`config.mk`:
```
export PLATFORM = ihp-sg13g2
export DESIGN_NAME = button_pulse_gen_flat
export DESIGN_NICKNAME = d
export VERILOG_FILES = /design/src/rtl/button_pulse_gen_if.sv /design/src/rtl/button_pulse_gen.sv /design/src/flat_wrapper.sv
export SDC_FILE = /design/constraint.sdc
export NUM_CORES = 1
export LEC_CHECK = 0
export ABC_CLOCK_PERIOD_IN_PS = 1900
export BUFFER_PORTS_ARGS = -buffer_cell sg13g2_buf_2
export CORE_UTILIZATION = 50
export DETAILED_ROUTE_END_ITERATION = 10
export PLACE_DENSITY = 0.77
export SLEW_MARGIN = 15
export SYNTH_ARGS = -nofsm -noshare
export SYNTH_HDL_FRONTEND = slang
export SYNTH_SLANG_ARGS = --single-unit
```
`constraint.sdc`:
```
create_clock -name clock -period 1.9 [get_ports clock]
set_input_delay 0 -clock clock [delete_from_list [all_inputs] [get_ports clock]]
set_output_delay 0 -clock clock [all_outputs]
set_load 0.01 [all_outputs]
```
`src/rtl/button_pulse_gen_if.sv`:
```
`timescale 1ns/1ps
`default_nettype none
// ============================================================================
// Module      : button_pulse_gen_if
// Description : Signal bundle between a push-button source and the
//               debounce/pulse generator.
//                 buttonIn    raw pushbutton level, asynchronous, 1 = pressed
//                 buttonReg   one-cycle pulse per accepted press
//                 buttonLevel debounced level, 1 = pressed
//               master : button side (drives buttonIn, observes outputs)
//               slave  : generator side (button_pulse_gen)
// Revision    : 1.0 - initial release
// ============================================================================
interface button_pulse_gen_if;
  logic buttonIn;
  logic buttonReg;
  logic buttonLevel;

  modport master (
    output buttonIn,
    input  buttonReg,
    input  buttonLevel
  );

  modport slave (
    input  buttonIn,
    output buttonReg,
    output buttonLevel
  );
endinterface
`default_nettype wire

```
`src/rtl/button_pulse_gen.sv`:
```
`timescale 1ns/1ps
`default_nettype none
// ============================================================================
// Module      : button_pulse_gen
// Description : Synchronises and debounces a raw push-button level and emits
//               exactly one single-cycle buttonReg pulse per confirmed press
//               (the increment enable of a downstream counter). Also exports
//               the registered debounced level.
// Ports       : clock        in   system clock, all logic on posedge
//               resetN       in   synchronous, active-low reset
//               btn.buttonIn in   raw pushbutton level (asynchronous)
//               btn.buttonReg out registered one-cycle press pulse
//               btn.buttonLevel out registered debounced level
// Parameters  : DEBOUNCE_CYCLES  stable cycles to confirm press/release (>=2)
//               REPEAT_DELAY     hold cycles before first auto-repeat (>=1)
//               REPEAT_RATE      cycles between later auto-repeats (>=1)
// Macro       : AUTO_REPEAT_EN   enables auto-repeat pulses while held
// Revision    : 1.0 - initial release
// ============================================================================
module button_pulse_gen #(
  parameter int DEBOUNCE_CYCLES = 500000,
  parameter int REPEAT_DELAY    = 25000000,
  parameter int REPEAT_RATE     = 5000000
) (
  input  wire logic         clock,
  input  wire logic         resetN,
  button_pulse_gen_if.slave btn
);

  // Counters are sized for the largest terminal count of any timer.
  localparam int c_MAX_DR  = (DEBOUNCE_CYCLES > REPEAT_DELAY) ? DEBOUNCE_CYCLES : REPEAT_DELAY;
  localparam int c_MAX_ALL = (c_MAX_DR > REPEAT_RATE) ? c_MAX_DR : REPEAT_RATE;
  localparam int CNT_W     = $clog2(c_MAX_ALL + 1);

  localparam logic [CNT_W-1:0] c_CNT_SAT = {CNT_W{1'b1}};
  localparam logic [CNT_W-1:0] c_DB_LAST = CNT_W'(DEBOUNCE_CYCLES - 1);

  typedef enum logic [1:0] {
    IDLE         = 2'd0,
    PRESS_WAIT   = 2'd1,
    HELD         = 2'd2,
    RELEASE_WAIT = 2'd3
  } state_t;

  state_t           state_q;
  logic [CNT_W-1:0] cnt_q;
  logic             s1_q;
  logic             s2_q;
  logic             pulse_q;
  logic             level_q;

  // Saturating increment: a counter parked at all-ones never wraps to zero.
  function automatic logic [CNT_W-1:0] sat_inc(input logic [CNT_W-1:0] v);
    return (v == c_CNT_SAT) ? v : v + 1'b1;
  endfunction

`ifdef AUTO_REPEAT_EN
  localparam logic [CNT_W-1:0] c_RD_LAST = CNT_W'(REPEAT_DELAY - 1);
  localparam logic [CNT_W-1:0] c_RR_LAST = CNT_W'(REPEAT_RATE - 1);

  logic [CNT_W-1:0] rep_q;
  // 0 while waiting for the first repeat, 1 once in the periodic phase.
  logic             rep_phase_q;
`endif

  always_ff @(posedge clock) begin
    if (!resetN) begin
      state_q     <= IDLE;
      cnt_q       <= '0;
      s1_q        <= 1'b0;
      s2_q        <= 1'b0;
      pulse_q     <= 1'b0;
      level_q     <= 1'b0;
`ifdef AUTO_REPEAT_EN
      rep_q       <= '0;
      rep_phase_q <= 1'b0;
`endif
    end else begin
      s1_q    <= btn.buttonIn;
      s2_q    <= s1_q;
      // Pulse is one cycle wide unless a branch below re-asserts it.
      pulse_q <= 1'b0;
`ifdef AUTO_REPEAT_EN
      // Repeat timer only runs in HELD; any other cycle clears it.
      rep_q       <= '0;
      rep_phase_q <= 1'b0;
`endif
      case (state_q)
        IDLE: begin
          if (s2_q) begin
            state_q <= PRESS_WAIT;
            cnt_q   <= CNT_W'(1);
          end else begin
            cnt_q   <= '0;
          end
        end

        PRESS_WAIT: begin
          if (!s2_q) begin
            state_q <= IDLE;
            cnt_q   <= '0;
          end else if (cnt_q == c_DB_LAST) begin
            state_q <= HELD;
            pulse_q <= 1'b1;
            level_q <= 1'b1;
            cnt_q   <= '0;
          end else begin
            cnt_q   <= sat_inc(cnt_q);
          end
        end

        HELD: begin
          if (!s2_q) begin
            state_q <= RELEASE_WAIT;
            cnt_q   <= CNT_W'(1);
          end
`ifdef AUTO_REPEAT_EN
          else begin
            if (rep_q == (rep_phase_q ? c_RR_LAST : c_RD_LAST)) begin
              pulse_q     <= 1'b1;
              rep_q       <= '0;
              rep_phase_q <= 1'b1;
            end else begin
              rep_q       <= sat_inc(rep_q);
              rep_phase_q <= rep_phase_q;
            end
          end
`endif
        end

        RELEASE_WAIT: begin
          if (s2_q) begin
            // Release bounce: go back to HELD without a new pulse.
            state_q <= HELD;
            cnt_q   <= '0;
          end else if (cnt_q == c_DB_LAST) begin
            state_q <= IDLE;
            level_q <= 1'b0;
            cnt_q   <= '0;
          end else begin
            cnt_q   <= sat_inc(cnt_q);
          end
        end

        default: begin
          state_q <= IDLE;
          cnt_q   <= '0;
        end
      endcase
    end
  end

  assign btn.buttonReg   = pulse_q;
  assign btn.buttonLevel = level_q;

endmodule
`default_nettype wire

```
`src/flat_wrapper.sv`:
```
// flat-port wrapper written by rule: the top's interface ports become plain ports
module button_pulse_gen_flat 
#(
  parameter int DEBOUNCE_CYCLES = 500000,
  parameter int REPEAT_DELAY    = 25000000,
  parameter int REPEAT_RATE     = 5000000
)
  (clock, resetN, btn_buttonIn, btn_buttonReg, btn_buttonLevel);
  button_pulse_gen_if btn_i ();
  input  wire logic clock;
  input  wire logic resetN;
  input wire logic [$bits(btn_i.buttonIn)-1:0] btn_buttonIn;
  output wire logic [$bits(btn_i.buttonReg)-1:0] btn_buttonReg;
  output wire logic [$bits(btn_i.buttonLevel)-1:0] btn_buttonLevel;
  assign btn_i.buttonIn = btn_buttonIn;
  assign btn_buttonReg = btn_i.buttonReg;
  assign btn_buttonLevel = btn_i.buttonLevel;
  button_pulse_gen #(.DEBOUNCE_CYCLES(DEBOUNCE_CYCLES), .REPEAT_DELAY(REPEAT_DELAY), .REPEAT_RATE(REPEAT_RATE)) u_core (.clock(clock), .resetN(resetN), .btn(btn_i));
endmodule
```
# ---- Word-level counts from Yosys, hierarchy flattened
# Cells that the tools add are included.
dict set report totals {
  ram_bits 0
  latch_bits 0
  reg_bits 31
  rom_bits 0
  output_inout_bits 2
  inputBits 3
  elab_cells 45
  mem_count 0
}
dict set report classes {
  n_div 0
  n_shift 0
  magnitude_cmp 0
  muxes 20
  bitwise_logic 0
  n_addsub 1
  mul 0
  reduce_logical 5
  eq_ne 13
}
# op n
set op_table {}
lappend op_table {{2-to-1 mux 25 bit} 5}
lappend op_table {{case mux 25 bit (4 select lines)} 1}
lappend op_table {{adder 25 x 1 -> 25 bit, second input constant} 1}
lappend op_table {{equality test 25 x 19 -> 1 bit, second input constant} 1}
lappend op_table {{equality test 25 bit, second input constant} 1}
lappend op_table {{2-to-1 mux 2 bit} 6}
lappend op_table {{!= test 2 x 1 -> 1 bit, second input constant} 4}
lappend op_table {{case mux 2 bit (4 select lines)} 1}
lappend op_table {{2-to-1 mux 1 bit} 6}
lappend op_table {{AND reduction 5 bit} 1}
lappend op_table {{equality test 2 bit, second input constant} 2}
lappend op_table {{!= test 2 bit, second input constant} 2}
lappend op_table {{AND reduction 4 bit} 1}
lappend op_table {{!= test 3 x 1 -> 1 bit, second input constant} 1}
lappend op_table {{!= test 3 bit, second input constant} 1}
lappend op_table {{AND reduction 3 bit} 1}
lappend op_table {{equality test 2 x 1 -> 1 bit, second input constant} 1}
lappend op_table {{logical NOT 2 bit} 1}
lappend op_table {{case mux 1 bit (2 select lines)} 1}
lappend op_table {{nonzero test 2 bit} 1}

# ---- Logic depth before layout (Yosys ltp)
# Gate-level depths: netlist of the first run.
dict set report depth {
  depth_word 5
  depth_mapped 9
  depth_no_buf 5
}

# ---- Worst setup path after synthesis of the first run
# Ideal clock, no wire load.
dict set report synth_path {
  path_kind {reg-to-reg}
  start {register u_core.cnt_q[9]}
  end {register u_core.cnt_q[13]}
  path_slack_ps 574
  arrival_ps 1199
  n_path_buf 2
  setup_time_ps 126
  required_time_ps 1774
  synth_period_minus_slack_ps 1326
  path_stages_with_launch 8
  path_cell_list {dfrbpq_1 nand4_1 nor4_2 and2_1 buf_8 buf_8 a22oi_1 a21oi_1}
}
dict set report synth_via {
  elab_chain_cells 5
  word_cells_on_any_way 8
  cone_classes {1 x add/sub; 2 x eq/ne; 5 x mux}
}
# element line
set synth_rtl {}
lappend synth_rtl {{start: declaration} button_pulse_gen.sv:46} ;# logic [CNT_W-1:0] cnt_q;
lappend synth_rtl {{start signal: assignment} button_pulse_gen.sv:108} ;# cnt_q <= sat_inc(cnt_q);
lappend synth_rtl {{start signal: assignment} button_pulse_gen.sv:141} ;# cnt_q <= sat_inc(cnt_q);
lappend synth_rtl {{adder 25 x 1 -> 25 bit or equality test 25 bit (tied branches)} button_pulse_gen.sv:54} ;# return (v == c_CNT_SAT) ? v : v + 1'b1;
lappend synth_rtl {{2-to-1 mux 25 bit} button_pulse_gen.sv:54}
lappend synth_rtl {{2-to-1 mux 25 bit (*)} {button_pulse_gen.sv:102, button_pulse_gen.sv:136}}
lappend synth_rtl {{2-to-1 mux 25 bit (on tied branches)} {button_pulse_gen.sv:132, button_pulse_gen.sv:99}}
lappend synth_rtl {{case mux 25 bit (4 select lines) (*)} button_pulse_gen.sv:88} ;# case (state_q)
# Mark *: on every way between the ends. The rest lies on a longest branch, timed or not.
# A chain may end at the register's enable or synchronous reset.

# ---- Worst setup path in the final report of the first run
dict set report layout_path {
  start {register u_core.cnt_q[0]}
  end {register u_core.cnt_q[8]}
}
# Same word-level chain as after synthesis.

==> insert_results.sql, run 1 <==
INSERT INTO impl_metrics (metric_group, metric, value, unit) VALUES
('floorplan', 'initial_utilization', '0.5216', ''),
('cts', 'cts_max_path_buffers', '2', ''),
('status', 'status', 'finished clean', ''),
('synth', 'mappedNetlistArea', '3727', 'sq um'),
('sta', 'worstMarginPinSlew', '0.4258', 'ns'),
('sta', 'slew_viol_final', '0', ''),
('synth', 'yosys.cell_types.count', '31', ''),
('sta', 'setup_total_negative_slack', '0', 'ns'),
('critical_path', 'critical_path.startpoint', 'u_core.cnt_q[0]', ''),
('global_routing', 'track_usage', '0.07207', ''),
('layout', 'finish.net_count', '315', ''),
('critical_path', 'reg2reg_setup_slack', '0.27', 'ns'),
('run', 'maxCapViolCount', '0', ''),
('critical_path', 'worst-setup-path-type', 'register to register', ''),
('cts', 'cts_num_sinks', '31', ''),
('power', 'ir_worst_vdd', '2.746', 'mV'),
('floorplan', 'core_region_area', '7145', 'sq um'),
('critical_path', 'cp_dominant_cell_by_count', 'sg13g2_nand3_1', ''),
('place', 'port_buffers', '4', ''),
('detailed_routing', 'vias', '2093', ''),
('layout', 'synthesis_to_layout_area_growth', '10.86', '%'),
('detailed_routing', 'drt-wirelength-per-cell', '23.01', 'um'),
('global_routing', 'grt_pass1_wl', '11790', 'um'),
('sta', 'final_critical_path_setup_slack', '0.2737', 'ns'),
('layout', 'most-common-layout-cells', 'sg13g2_o21ai_1, sg13g2_dfrbpq_1, sg13g2_tiehi', ''),
('synth', 'syn_inst', '261', ''),
('critical_path', 'crit-reg2reg-launch', 'u_core.cnt_q[0]', ''),
('synth', 'synth_top_cells_by_area', 'sg13g2_dfrbpq_1, sg13g2_o21ai_1, sg13g2_a21oi_1', ''),
('floorplan', 'die_area', '14720', 'sq um'),
('cts', 'cts-hold-fix-buffers', '1', ''),
('cts', 'worst_skew_pair.late_latency', '0.22', 'ns'),
('detailed_routing', 'route.detailed.drc', '0', ''),
('power', 'cellPowerDensity', '300.2', 'nW/um^2'),
('floorplan', 'rows', '22', ''),
('cts', 'cts_resized', '0', ''),
('floorplan', 'dieWidth', '121.3', 'um'),
('critical_path', 'crit_path_max_fanout', '8', ''),
('critical_path', 'startpoint_type', 'register', ''),
('floorplan', 'die_y', '121.3', 'um'),
('synth', 'yosys_register_bits', '31', ''),
('place', 'globalplace.congestion', '0.5088', ''),
('sta', 'drv_fanout', '0', ''),
('sta', 'slew_headroom', '0.8302', ''),
('cts', 'clk_pin_slew_worst_paths', '0.04', 'ns'),
('critical_path', 'r2r_cells', '6', ''),
('critical_path', 'required', '2.00', 'ns'),
('critical_path', 'worstReg2RegEnd', 'u_core.cnt_q[8]', ''),
('layout', 'drive_above_1_share', '0.05145', ''),
('detailed_routing', 'number_of_detailed_route_iterations_in_the_first_pass', '4', ''),
('critical_path', 'category_of_cells_accounting_for_the_largest_share_of_critical_path_delay', 'simple AND/OR/NAND/NOR gates', ''),
('global_routing', 'first_global_vias', '2005', ''),
('cts', 'cts_tree', 'built', ''),
('power', 'power.leakage', '199.4', 'nW'),
('critical_path', 'cp_peak_stage_delay', '0.32', 'ns'),
('global_routing', 'globalRouteOverflowTotal', '0', ''),
('sta', 'clock.fmax', '0.6149', 'GHz'),
('cts', 'postCtsSetupRepairBufs', '0', ''),
('critical_path', 'timing.critical_path.to_type', 'register', ''),
('sta', 'period_needed', '1.626', 'ns'),
('cts', 'clockRootBuffer', 'sg13g2_buf_4', ''),
('sta', 'share_of_the_clock_period_used_by_the_worst_path', '0.8560', ''),
('cts', 'tritoncts.num_buffers', '9', ''),
('sta', 'hold_worst_slack', '0.01409', 'ns'),
('critical_path', 'timing.critical_path.cells', 'nand3_1 > nor4_1 > nand3_1 > buf_1 > a22oi_1 > a21oi_1', ''),
('detailed_routing', 'finalWirelength', '7156', 'um'),
('sta', 'skew', '0.005676', 'ns'),
('worst_hold_path', 'worst_min_path_class', 'primary input to register', ''),
('place', 'detailedPlace.worstSlack', '0.3119', 'ns'),
('critical_path', 'crit_end', 'u_core.cnt_q[8]', ''),
('synth', 'synth_largest_area_cell', 'sg13g2_dfrbpq_1', ''),
('critical_path', 'timing.critical_path.buf_inv', '1', '');
## cell usage after synthesis
cell             number
sg13g2_a21o_1         1
sg13g2_a21oi_1       22
sg13g2_a221oi_1       2
sg13g2_a22oi_1       10
sg13g2_and2_1        13
sg13g2_and3_1         3
sg13g2_and4_1        10
sg13g2_buf_1          9
sg13g2_buf_2          3
sg13g2_buf_8          2
sg13g2_dfrbpq_1      31
sg13g2_inv_1         15
sg13g2_mux2_1         2
sg13g2_nand2_1       22
sg13g2_nand2b_1       3
sg13g2_nand3_1       20
sg13g2_nand3b_1       8
sg13g2_nand4_1        8
sg13g2_nor2_1        14
sg13g2_nor2_2         1
sg13g2_nor3_1         9
sg13g2_nor4_1        12
sg13g2_nor4_2         1
sg13g2_o21ai_1       31
sg13g2_or2_1          1
sg13g2_or3_1          3
sg13g2_or4_1          1
sg13g2_or4_2          1
sg13g2_tiehi          1
sg13g2_xnor2_1        1
sg13g2_xor2_1         1
## cell type report
type	instances	area (sq um)	area share
Multi-Input combinational cell	200	1980	0.4791
Clock buffer	9	130.6	0.03162
Sequential cell	31	1519	0.3676
Tie cell	31	225.0	0.05446
Clock inverter	1	5.443	0.001318
Inverter	15	81.65	0.01976
Timing Repair Buffer	24	190.5	0.04611
## logic make-up after synthesis
group	synth area share
multiplexers	0.009738
XOR/XNOR	0.007790
other	0.001948
buffers and inverters	0.05940
flip-flops	0.4075
AO/OA/AOI/OAI	0.1693
AND/OR/NAND/NOR	0.3442
## state kept, by name, indices dropped and copies added, names as in the netlist
name	count
u_core.btn.buttonLevel	1
u_core.btn.buttonReg	1
u_core.cnt_q	25
u_core.s1_q	1
u_core.s2_q	1
u_core.state_q	2
## per-stage QoR
stage | instance area, sq um | power [W]
after detailed placement | 3979 | 0.0009163
after CTS | 4131 | 0.001251
after global placement | 3979 | 0.0009161
final | 4131 | 0.001240
after global routing | 4131 | 0.001285
after floorplan | 3945 | 0.0009110
## power breakdown
group	internal, W	switching (W)	total (W)
Clock	0.000174	0.000157	0.000332
Combinational	0.00000544	0.0000162	0.0000217
Sequential	0.000885	0.00000222	0.000887
## metal layers
metal | vias to the layer above | GRT usage | routed length, um
Metal2 | 935 | 0.1777 | 3546
Metal3 | 96 | 0.1135 | 3089
Metal5 | - | 0 | 51
Metal4 | 8 | 0.005170 | 468
Metal1 | 1054 | - | -
## tightest hold or removal path, stage by stage
cell            delay (ns)
sg13g2_buf_2          0.08
sg13g2_nand3_1        0.05
sg13g2_nand3_1        0.07
## worst min-delay path by stage
stage,startpoint,to,cells after the start
after floorplan,btn_buttonIn,u_core.s1_q,1
after global placement,btn_buttonIn,u_core.s1_q,2
after detailed placement,btn_buttonIn,u_core.s1_q,2
after CTS,resetN,u_core.btn.buttonLevel,3
after global routing,resetN,u_core.btn.buttonLevel,3
final,resetN,u_core.btn.buttonLevel,3
Note: power is estimated with default switching activity, not from simulation.
==> inputs of run 2 (changes only) <==
- CELL_PAD_IN_SITES_DETAIL_PLACEMENT: default -> 1
- CELL_PAD_IN_SITES_GLOBAL_PLACEMENT: default -> 2
- CORE_ASPECT_RATIO: default -> 1.4
- CORE_UTILIZATION: 50 -> 41
- PLACE_DENSITY: 0.77 -> 0.9
==> run 2 against run 1 <==
Compared with the run above:
- sequential share of layout area shrank 0.19 points
- cell count is 0.32% higher
- register-to-register slack better by 0.05 ns
- worst setup slack better by 0.054 ns
- clock-buffer cell count unchanged
- non-clock buffer count rose by 1
- global-route usage fell by 0.094 points
- via count decreased by 1.5%
==> insert_results.sql, run 2 (synthesis gave the netlist of run 1 again) <==
INSERT INTO impl_metrics (metric_group, metric, value, unit) VALUES
('status', 'status', 'finished clean', ''),
('sta', 'rsz0062_at_grt', 'false', ''),
('detailed_routing', 'vias', '2061', ''),
('critical_path', 'timing.critical_path.to_type', 'register', ''),
('floorplan', 'nWellTaps', '0', ''),
('cts', 'cts.htree.levels', '3', ''),
('power', 'power.leakage', '271.3', 'nW'),
('floorplan', 'rows', '29', ''),
('sta', 'drv_fanout', '0', ''),
('layout', 'largest_register_by_flop_count', 'u_core.cnt_q', ''),
('sta', 'clock.fmax', '0.6361', 'GHz'),
('sta', 'worstMarginPinSlew', '0.4371', 'ns'),
('cts', 'tritoncts.num_buffers', '9', ''),
('power', 'swShare', '0.1476', ''),
('power', 'switching_power', '0.0001845', 'W'),
('critical_path', 'worstReg2RegEnd', 'u_core.cnt_q[17]', ''),
('global_routing', 'globalRouteOverflowTotal', '0', ''),
('critical_path', 'crit_slowest_cell', 'sg13g2_nand4_1', ''),
('worst_hold_path', 'worst_min_path_class', 'register to register', ''),
('layout', 'most-common-layout-cells', 'sg13g2_o21ai_1, sg13g2_dfrbpq_1, sg13g2_tiehi', ''),
('place', 'port_buffers', '4', ''),
('cts', 'cts_tree', 'built', ''),
('layout', 'finish.net_count', '316', ''),
('sta', 'final_critical_path_setup_slack', '0.3280', 'ns'),
('cts', 'clockRootBuffer', 'sg13g2_buf_4', ''),
('critical_path', 'crit-reg2reg-launch', 'u_core.cnt_q[9]', ''),
('global_routing', 'grt_pass1_wl', '13400', 'um'),
('critical_path', 'crit_end', 'u_core.cnt_q[17]', ''),
('sta', 'slew_viol_final', '0', ''),
('detailed_routing', 'vias_per_cell', '6.606', ''),
('critical_path', 'worst_ep_arrival_time', '1.68', 'ns'),
('layout', 'synthesis_to_layout_area_growth', '11.44', '%'),
('cts', 'postCtsSetupRepairBufs', '0', ''),
('global_routing', 'antenna_found_initial', '0', ''),
('layout', 'biggestRegsByFlops', 'u_core.cnt_q: 25 flops, u_core.state_q: 2 flops', ''),
('floorplan', 'core_region_area', '8787', 'sq um'),
('floorplan', 'dieWidth', '115.6', 'um'),
('cts', 'clk_pin_slew_worst_paths', '0.04', 'ns'),
('power', 'ir_worst_vdd', '1.748', 'mV'),
('critical_path', 'required', '2.01', 'ns'),
('power', 'cellPowerDensity', '301.0', 'nW/um^2'),
('critical_path', 'crit_path_max_fanout', '8', ''),
('critical_path', 'cp_dominant_cell_by_count', 'sg13g2_nand4_1', ''),
('sta', 'slew_headroom', '0.8257', ''),
('global_routing', 'track_usage', '0.07113', ''),
('sta', 'setup_total_negative_slack', '0', 'ns'),
('layout', 'drive_above_1_share', '0.06090', ''),
('global_routing', 'grt_start_max_net_pins', '9', ''),
('critical_path', 'timing.critical_path.cells', 'nand4_1 > nor4_2 > buf_1 > nand4_1 > a221oi_1 > or3_1', ''),
('place', 'dp_hpwl', '6186', 'um'),
('power', 'share_seq_of_total_power', '0.709', ''),
('detailed_routing', 'finalWirelength', '8103', 'um'),
('power', 'power_frac_comb', '0.019', ''),
('detailed_routing', 'detail_route.wirelength.metal2', '4355', 'um'),
('global_routing', 'first_global_vias', '2084', ''),
('critical_path', 'cp_peak_stage_delay', '0.30', 'ns'),
('cts', 'cts_num_sinks', '31', ''),
('detailed_routing', 'drt_first_iter_violations', '160', ''),
('power', 'overall_power', '0.001250', 'W'),
('layout', 'largest_reg_flops', '25', ''),
('critical_path', 'worst-setup-path-type', 'register to register', ''),
('sta', 'setup_violating_endpoint_count_in_the_final_report', '0', ''),
('detailed_routing', 'metal4WireLength', '545', 'um'),
('detailed_routing', 'drt-wirelength-per-cell', '25.97', 'um'),
('critical_path', 'critical_path.startpoint', 'u_core.cnt_q[9]', ''),
('place', 'globalplace.congestion', '0.4468', ''),
('power', 'internal_power', '0.001066', 'W'),
('critical_path', 'reg2reg_setup_slack', '0.33', 'ns'),
('floorplan', 'initial_utilization', '0.4241', ''),
('floorplan', 'die_area', '17080', 'sq um'),
('detailed_routing', 'number_of_detailed_route_iterations_in_the_first_pass', '4', ''),
('sta', 'share_of_the_clock_period_used_by_the_worst_path', '0.8274', ''),
('detailed_routing', 'detailroute.wirelength.metal3', '3203', 'um'),
('place', 'detailedPlace.worstSlack', '0.3572', 'ns'),
('floorplan', 'die_y', '147.8', 'um'),
('sta', 'final_hold_viol_count', '0', ''),
('cts', 'cts_max_path_buffers', '2', ''),
('cts', 'worst_skew_pair.late_latency', '0.22', 'ns'),
('layout', 'antennaDiodeCount', '0', ''),
('critical_path', 'startpoint_type', 'register', ''),
('floorplan', 'ioPinCount', '5', ''),
('sta', 'period_needed', '1.572', 'ns'),
('critical_path', 'r2r_cells', '6', ''),
('run', 'maxCapViolCount', '0', ''),
('detailed_routing', 'antenna_violating_nets_post_route', '0', ''),
('sta', 'skew', '0.006209', 'ns'),
('detailed_routing', 'route.detailed.drc', '0', ''),
('cts', 'cts_resized', '0', ''),
('power', 'power_frac_clock', '0.271', '');
==> run 2: cell types whose count changed in the layout (fill, tap and decap cells not counted), sizes merged <==
cell / change
dlygate4sd3: +1
==> run 2: what timing repair did <==
item,CTS,global route
endpoints found under the setup margin,0,0
hold buffers,2,0
endpoints found under the hold margin,2,0
==> run 2: worst min-delay path by stage <==
stage | endpoint | cells past startpoint | from | slack (ns)
after CTS | u_core.s2_q | 1 | u_core.s1_q | 0.28
after detailed placement | u_core.s1_q | 2 | btn_buttonIn | 0.17
after global routing | u_core.s2_q | 1 | u_core.s1_q | 0.30
after floorplan | u_core.s1_q | 1 | btn_buttonIn | 0.09
after global placement | u_core.s1_q | 2 | btn_buttonIn | 0.16
final | u_core.s2_q | 1 | u_core.s1_q | 0.29
==> run 2: critical path: cells and delay by family, from the launching register on <==
kind	cells	cell delay [ns]
compound gates	1	0.18
buf+inv	1	0.22
flops	1	0.25
simple gates	4	0.80
==> run 2: power by group through the flow <==
stage | Clock (W) | Combinational [W] | Sequential [W]
after floorplan | 0 | 0.0000148 | 0.000896
after global placement | 0 | 0.0000206 | 0.000897
after detailed placement | 0 | 0.0000207 | 0.000897
after CTS | 0.000349 | 0.0000232 | 0.000887
after global routing | 0.000377 | 0.0000281 | 0.000886
final | 0.000339 | 0.0000244 | 0.000887
==> run 2: metal layers <==
| metal | track usage | vias to the layer above | part of all wire |
|---|---|---|---|
| Metal1 | - | 1051 | - |
| Metal2 | 0.2101 | 947 | 0.54 |
| Metal3 | 0.09190 | 63 | 0.40 |
| Metal4 | 0 | 0 | 0.067 |
| Metal5 | 0 | - | 0 |
==> run 2: final cells by class <==
class / count / area (sq um)
clock inverter: 1 / 5.443
multi-input combinational: 200 / 1980
timing repair buffer: 25 / 212.3
fill: 646 / 4634
inverter: 15 / 81.65
tie: 31 / 225.0
clock buffer: 9 / 130.6
sequential: 31 / 1519
==> run 2: through the flow <==
step	util	hold WS, ns	cell area, sq um	cells
6_report	0.4726	0.2857	4153	312
5_1_grt	0.4726	0.2990	4153	312
4_1_cts	0.4726	0.2807	4153	312
3_5_place_dp	0.4534	0.1659	3984	300
3_3_place_gp	0.4534	0.1560	3984	300
2_1_floorplan	-	0.09128	3945	291
==> inputs of run 3 (changes only) <==
- ABC_AREA: default -> 1
- ABC_CLOCK_PERIOD_IN_PS: 1900 -> 1430
- CORE_UTILIZATION: 41 -> 37
- PLACE_DENSITY: 0.9 -> 0.86
- clock period: 1.9 -> 1.43 ns (I/O delays scaled with it)
==> run 3 against run 2 <==
Compared with the run above:
- the flow now finishes with violations (setup timing)
- sequential cell count stayed put
- fmax is 25% lower
- via count is 12% lower
- synthesized cell count decreased by 13%
- design area up 8.4%
- core utilization increased by 4.0 points
==> insert_results.sql, run 3 <==
INSERT INTO impl_metrics (metric_group, metric, value, unit) VALUES
('place', 'dpl_cell_area', '3897', 'sq um'),
('critical_path', 'timing.critical_path.cells', 'nand3_1 > nor3_2 > nand4_1 > nor3_2 > nand4_1 > buf_1 > buf_1 > buf_1 > buf_1 > buf_1 > buf_1 > buf_1 > buf_1 > o21ai_1 > nand2_1 > nand2_2 > nand2_2 > a21oi_2', ''),
('sta', 'setup_violating_endpoint_count_in_the_final_report', '25', ''),
('critical_path', 'cp_dominant_cell_by_count', 'sg13g2_buf_1', ''),
('sta', 'rsz0062_at_grt', 'true', ''),
('detailed_routing', 'drt_first_iter_violations', '153', ''),
('run', 'maxCapViolCount', '0', ''),
('detailed_routing', 'drt-wirelength-per-cell', '21.91', 'um'),
('synth', 'synth_top_cells_by_area', 'sg13g2_dfrbpq_1, sg13g2_nand2_1, sg13g2_xnor2_1', ''),
('sta', 'clock.fmax', '0.4795', 'GHz'),
('layout', 'filler_cell_count', '659', ''),
('floorplan', 'rows', '29', ''),
('synth', 'mappedNetlistArea', '3386', 'sq um'),
('layout', 'largest_register_by_flop_count', 'u_core.cnt_q', ''),
('synth', 'post-synth-top-count-cell', 'sg13g2_nand2_1', ''),
('place', 'globalplace.congestion', '0.4380', ''),
('global_routing', 'first_global_vias', '1946', ''),
('sta', 'final_hold_viol_count', '0', ''),
('worst_hold_path', 'worst_min_path_class', 'register to register', ''),
('sta', 'worstMarginPinSlew', '0.3124', 'ns'),
('synth', 'yosys_warnings', '1', ''),
('floorplan', 'initial_utilization', '0.3853', ''),
('synth', 'yosys.cell_types.count', '24', ''),
('power', 'ir_worst_vdd', '2.235', 'mV'),
('sta', 'period_needed', '2.086', 'ns'),
('cts', 'cts_num_sinks', '31', ''),
('synth', 'synth_largest_area_cell', 'sg13g2_dfrbpq_1', ''),
('cts', 'cts_tree', 'built', ''),
('power', 'cellPowerDensity', '382.1', 'nW/um^2'),
('layout', 'synthesis_to_layout_area_growth', '32.96', '%'),
('synth', 'synth_largest_type_area_fraction', '0.4486', ''),
('detailed_routing', 'vias_per_cell', '5.313', ''),
('global_routing', 'globalRouteOverflowTotal', '0', ''),
('sta', 'hold_worst_slack', '0.2661', 'ns'),
('critical_path', 'crit_path_max_fanout', '3', ''),
('status', 'failed_checks', 'setup timing', ''),
('synth', 'register_area_share_after_synthesis', '0.4486', ''),
('global_routing', 'grt_pass1_wl', '12120', 'um'),
('layout', 'drive_above_1_share', '0.2719', ''),
('sta', 'slew_headroom', '0.8754', ''),
('sta', 'slew_viol_final', '0', ''),
('cts', 'worst_skew_pair.late_latency', '0.23', 'ns'),
('layout', 'final_area', '4502', 'sq um'),
('synth', 'syn_area_per_cell', '14.85', 'sq um'),
('layout', 'ff_latch_area', '1522', 'sq um'),
('global_routing', 'antenna_found_initial', '0', ''),
('critical_path', 'startpoint_type', 'register', ''),
('detailed_routing', 'number_of_detailed_route_iterations_in_the_first_pass', '4', ''),
('layout', 'layout.cells.most_common', 'sg13g2_buf_1', ''),
('sta', 'final_critical_path_setup_slack', '-0.6555', 'ns'),
('detailed_routing', 'finalWirelength', '7494', 'um'),
('synth', 'syn_inst', '228', ''),
('layout', 'antennaDiodeCount', '0', ''),
('sta', 'setup_total_negative_slack', '-13.36', 'ns'),
('sta', 'skew', '0.004990', 'ns'),
('layout', 'largest_reg_flops', '25', ''),
('critical_path', 'worst-setup-path-type', 'register to register', ''),
('layout', 'biggestRegsByFlops', 'u_core.cnt_q: 25 flops, u_core.state_q: 2 flops', ''),
('layout', 'multi_input_comb_area', '1762', 'sq um'),
('floorplan', 'die_y', '148.2', 'um'),
('floorplan', 'nWellTaps', '0', ''),
('critical_path', 'timing.critical_path.to_type', 'register', ''),
('layout', 'most-common-layout-cells', 'sg13g2_buf_1, sg13g2_nand2_2, sg13g2_tiehi', ''),
('synth', 'synth-main-ff-cell', 'sg13g2_dfrbpq_1', ''),
('cts', 'clk_pin_slew_worst_paths', '0.04', 'ns'),
('status', 'status', 'complete, but fails checks', ''),
('floorplan', 'dieWidth', '115.8', 'um'),
('floorplan', 'core_region_area', '8787', 'sq um'),
('cts', 'tritoncts.num_buffers', '9', ''),
('synth', 'top_post_synthesis_cells_by_count', 'sg13g2_nand2_1, sg13g2_dfrbpq_1, sg13g2_inv_1, sg13g2_nand2_2', ''),
('detailed_routing', 'route.detailed.drc', '0', ''),
('critical_path', 'required', '1.53', 'ns'),
('global_routing', 'grt_start_max_net_pins', '9', ''),
('detailed_routing', 'vias', '1817', ''),
('layout', 'finish.net_count', '341', ''),
('detailed_routing', 'antenna_violating_nets_post_route', '0', ''),
('global_routing', 'track_usage', '0.06513', ''),
('floorplan', 'die_area', '17170', 'sq um'),
('power', 'power.leakage', '251.5', 'nW'),
('cts', 'clockRootBuffer', 'sg13g2_buf_4', ''),
('cts', 'cts.htree.levels', '3', ''),
('floorplan', 'ioPinCount', '5', ''),
('critical_path', 'crit_slowest_cell', 'sg13g2_dfrbpq_2', ''),
('sta', 'drv_fanout', '0', ''),
('place', 'port_buffers', '4', ''),
('cts', 'cts_max_path_buffers', '2', ''),
('place', 'detailedPlace.worstSlack', '-0.4703', 'ns'),
('place', 'dp_hpwl', '4858', 'um'),
('critical_path', 'worst_ep_arrival_time', '2.19', 'ns'),
('critical_path', 'cp_peak_stage_delay', '0.19', 'ns'),
('sta', 'share_of_the_clock_period_used_by_the_worst_path', '1.458', ''),
('synth', 'yosys_register_bits', '31', '');
run 3: changes by cell type in the layout (fill, tap and decap cells not counted), moves of 10 or more:
| cell | delta |
|---|---|
| sg13g2_nand2_2 | +45 |
| sg13g2_buf_1 | +47 |
| sg13g2_and4_1 | -10 |
| sg13g2_a21oi_1 | -16 |
| sg13g2_a21oi_2 | +14 |
| sg13g2_a22oi_1 | -10 |
| sg13g2_o21ai_1 | -18 |
| sg13g2_nor2_1 | -11 |
| sg13g2_nand3_1 | -14 |
| sg13g2_xnor2_1 | +12 |
run 3: power by group:
part	total [W]	internal [W]	switching [W]
clock	0.000509	0.000271	0.000238
combinational	0.0000338	0.00000987	0.0000239
sequential	0.00118	0.00117	0.00000191
run 3: worst max-delay path, delay by kind of cell, from the launching register on:
family	cells	cell delay [ns]
AO/OA/AOI/OAI	2	0.18
buffers and inverters	8	0.63
flip-flops	1	0.19
AND/OR/NAND/NOR	8	0.96
run 3: cell families after synthesis:
group	share of synthesized area
and+or+nand+nor	0.3071
AOI/OAI and AO/OA	0.1104
DFF	0.4486
buffers and inverters	0.07181
xor gates and xnor gates	0.06002
other	0.002144
run 3: area by class of cell:
type | instances | share of cell area
Inverter | 24 | 0.02902
Tie cell | 31 | 0.04998
Clock buffer | 14 | 0.03708
Multi-Input combinational cell | 166 | 0.3914
Timing Repair Buffer | 75 | 0.1532
Clock inverter | 1 | 0.001209
Sequential cell | 31 | 0.3382
run 3: routing by layer:
layer	GRT usage	wire length, um	vias to the layer above
Metal1	-	-	957
Metal3	0.07587	2476	24
Metal4	0	150	0
Metal2	0.2037	4867	836
Metal5	0	0	-
run 3: final timing paths:
check / start / endpoint / slack (ns) / depth (start not counted)
worst max-delay path: u_core.cnt_q[0] / u_core.cnt_q[14] / -0.66 / 18
worst min-delay path: u_core.s1_q / u_core.s2_q / 0.27 / 2
worst max register to register: u_core.cnt_q[0] / u_core.cnt_q[14] / -0.66 / 18
worst min register to register: u_core.s1_q / u_core.s2_q / 0.27 / 2
run 3: timing repair:
action                                 4_1_cts  5_1_grt
gates resized for setup                     24       17
setup buffers                               32        8
setup endpoints to repair                   25       29
hold buffers                                 3        0
pin swaps                                    1        7
endpoints found under the hold margin        3        0
run 3: per-stage QoR:
stage / cells / power (W) / util
after global placement: 299 / 0.001216 / 0.4435
after floorplan: 258 / 0.001208 / -
after global routing: 342 / 0.001779 / 0.5123
after detailed placement: 299 / 0.001217 / 0.4435
after CTS: 348 / 0.001730 / 0.5067
final: 342 / 0.001720 / 0.5123
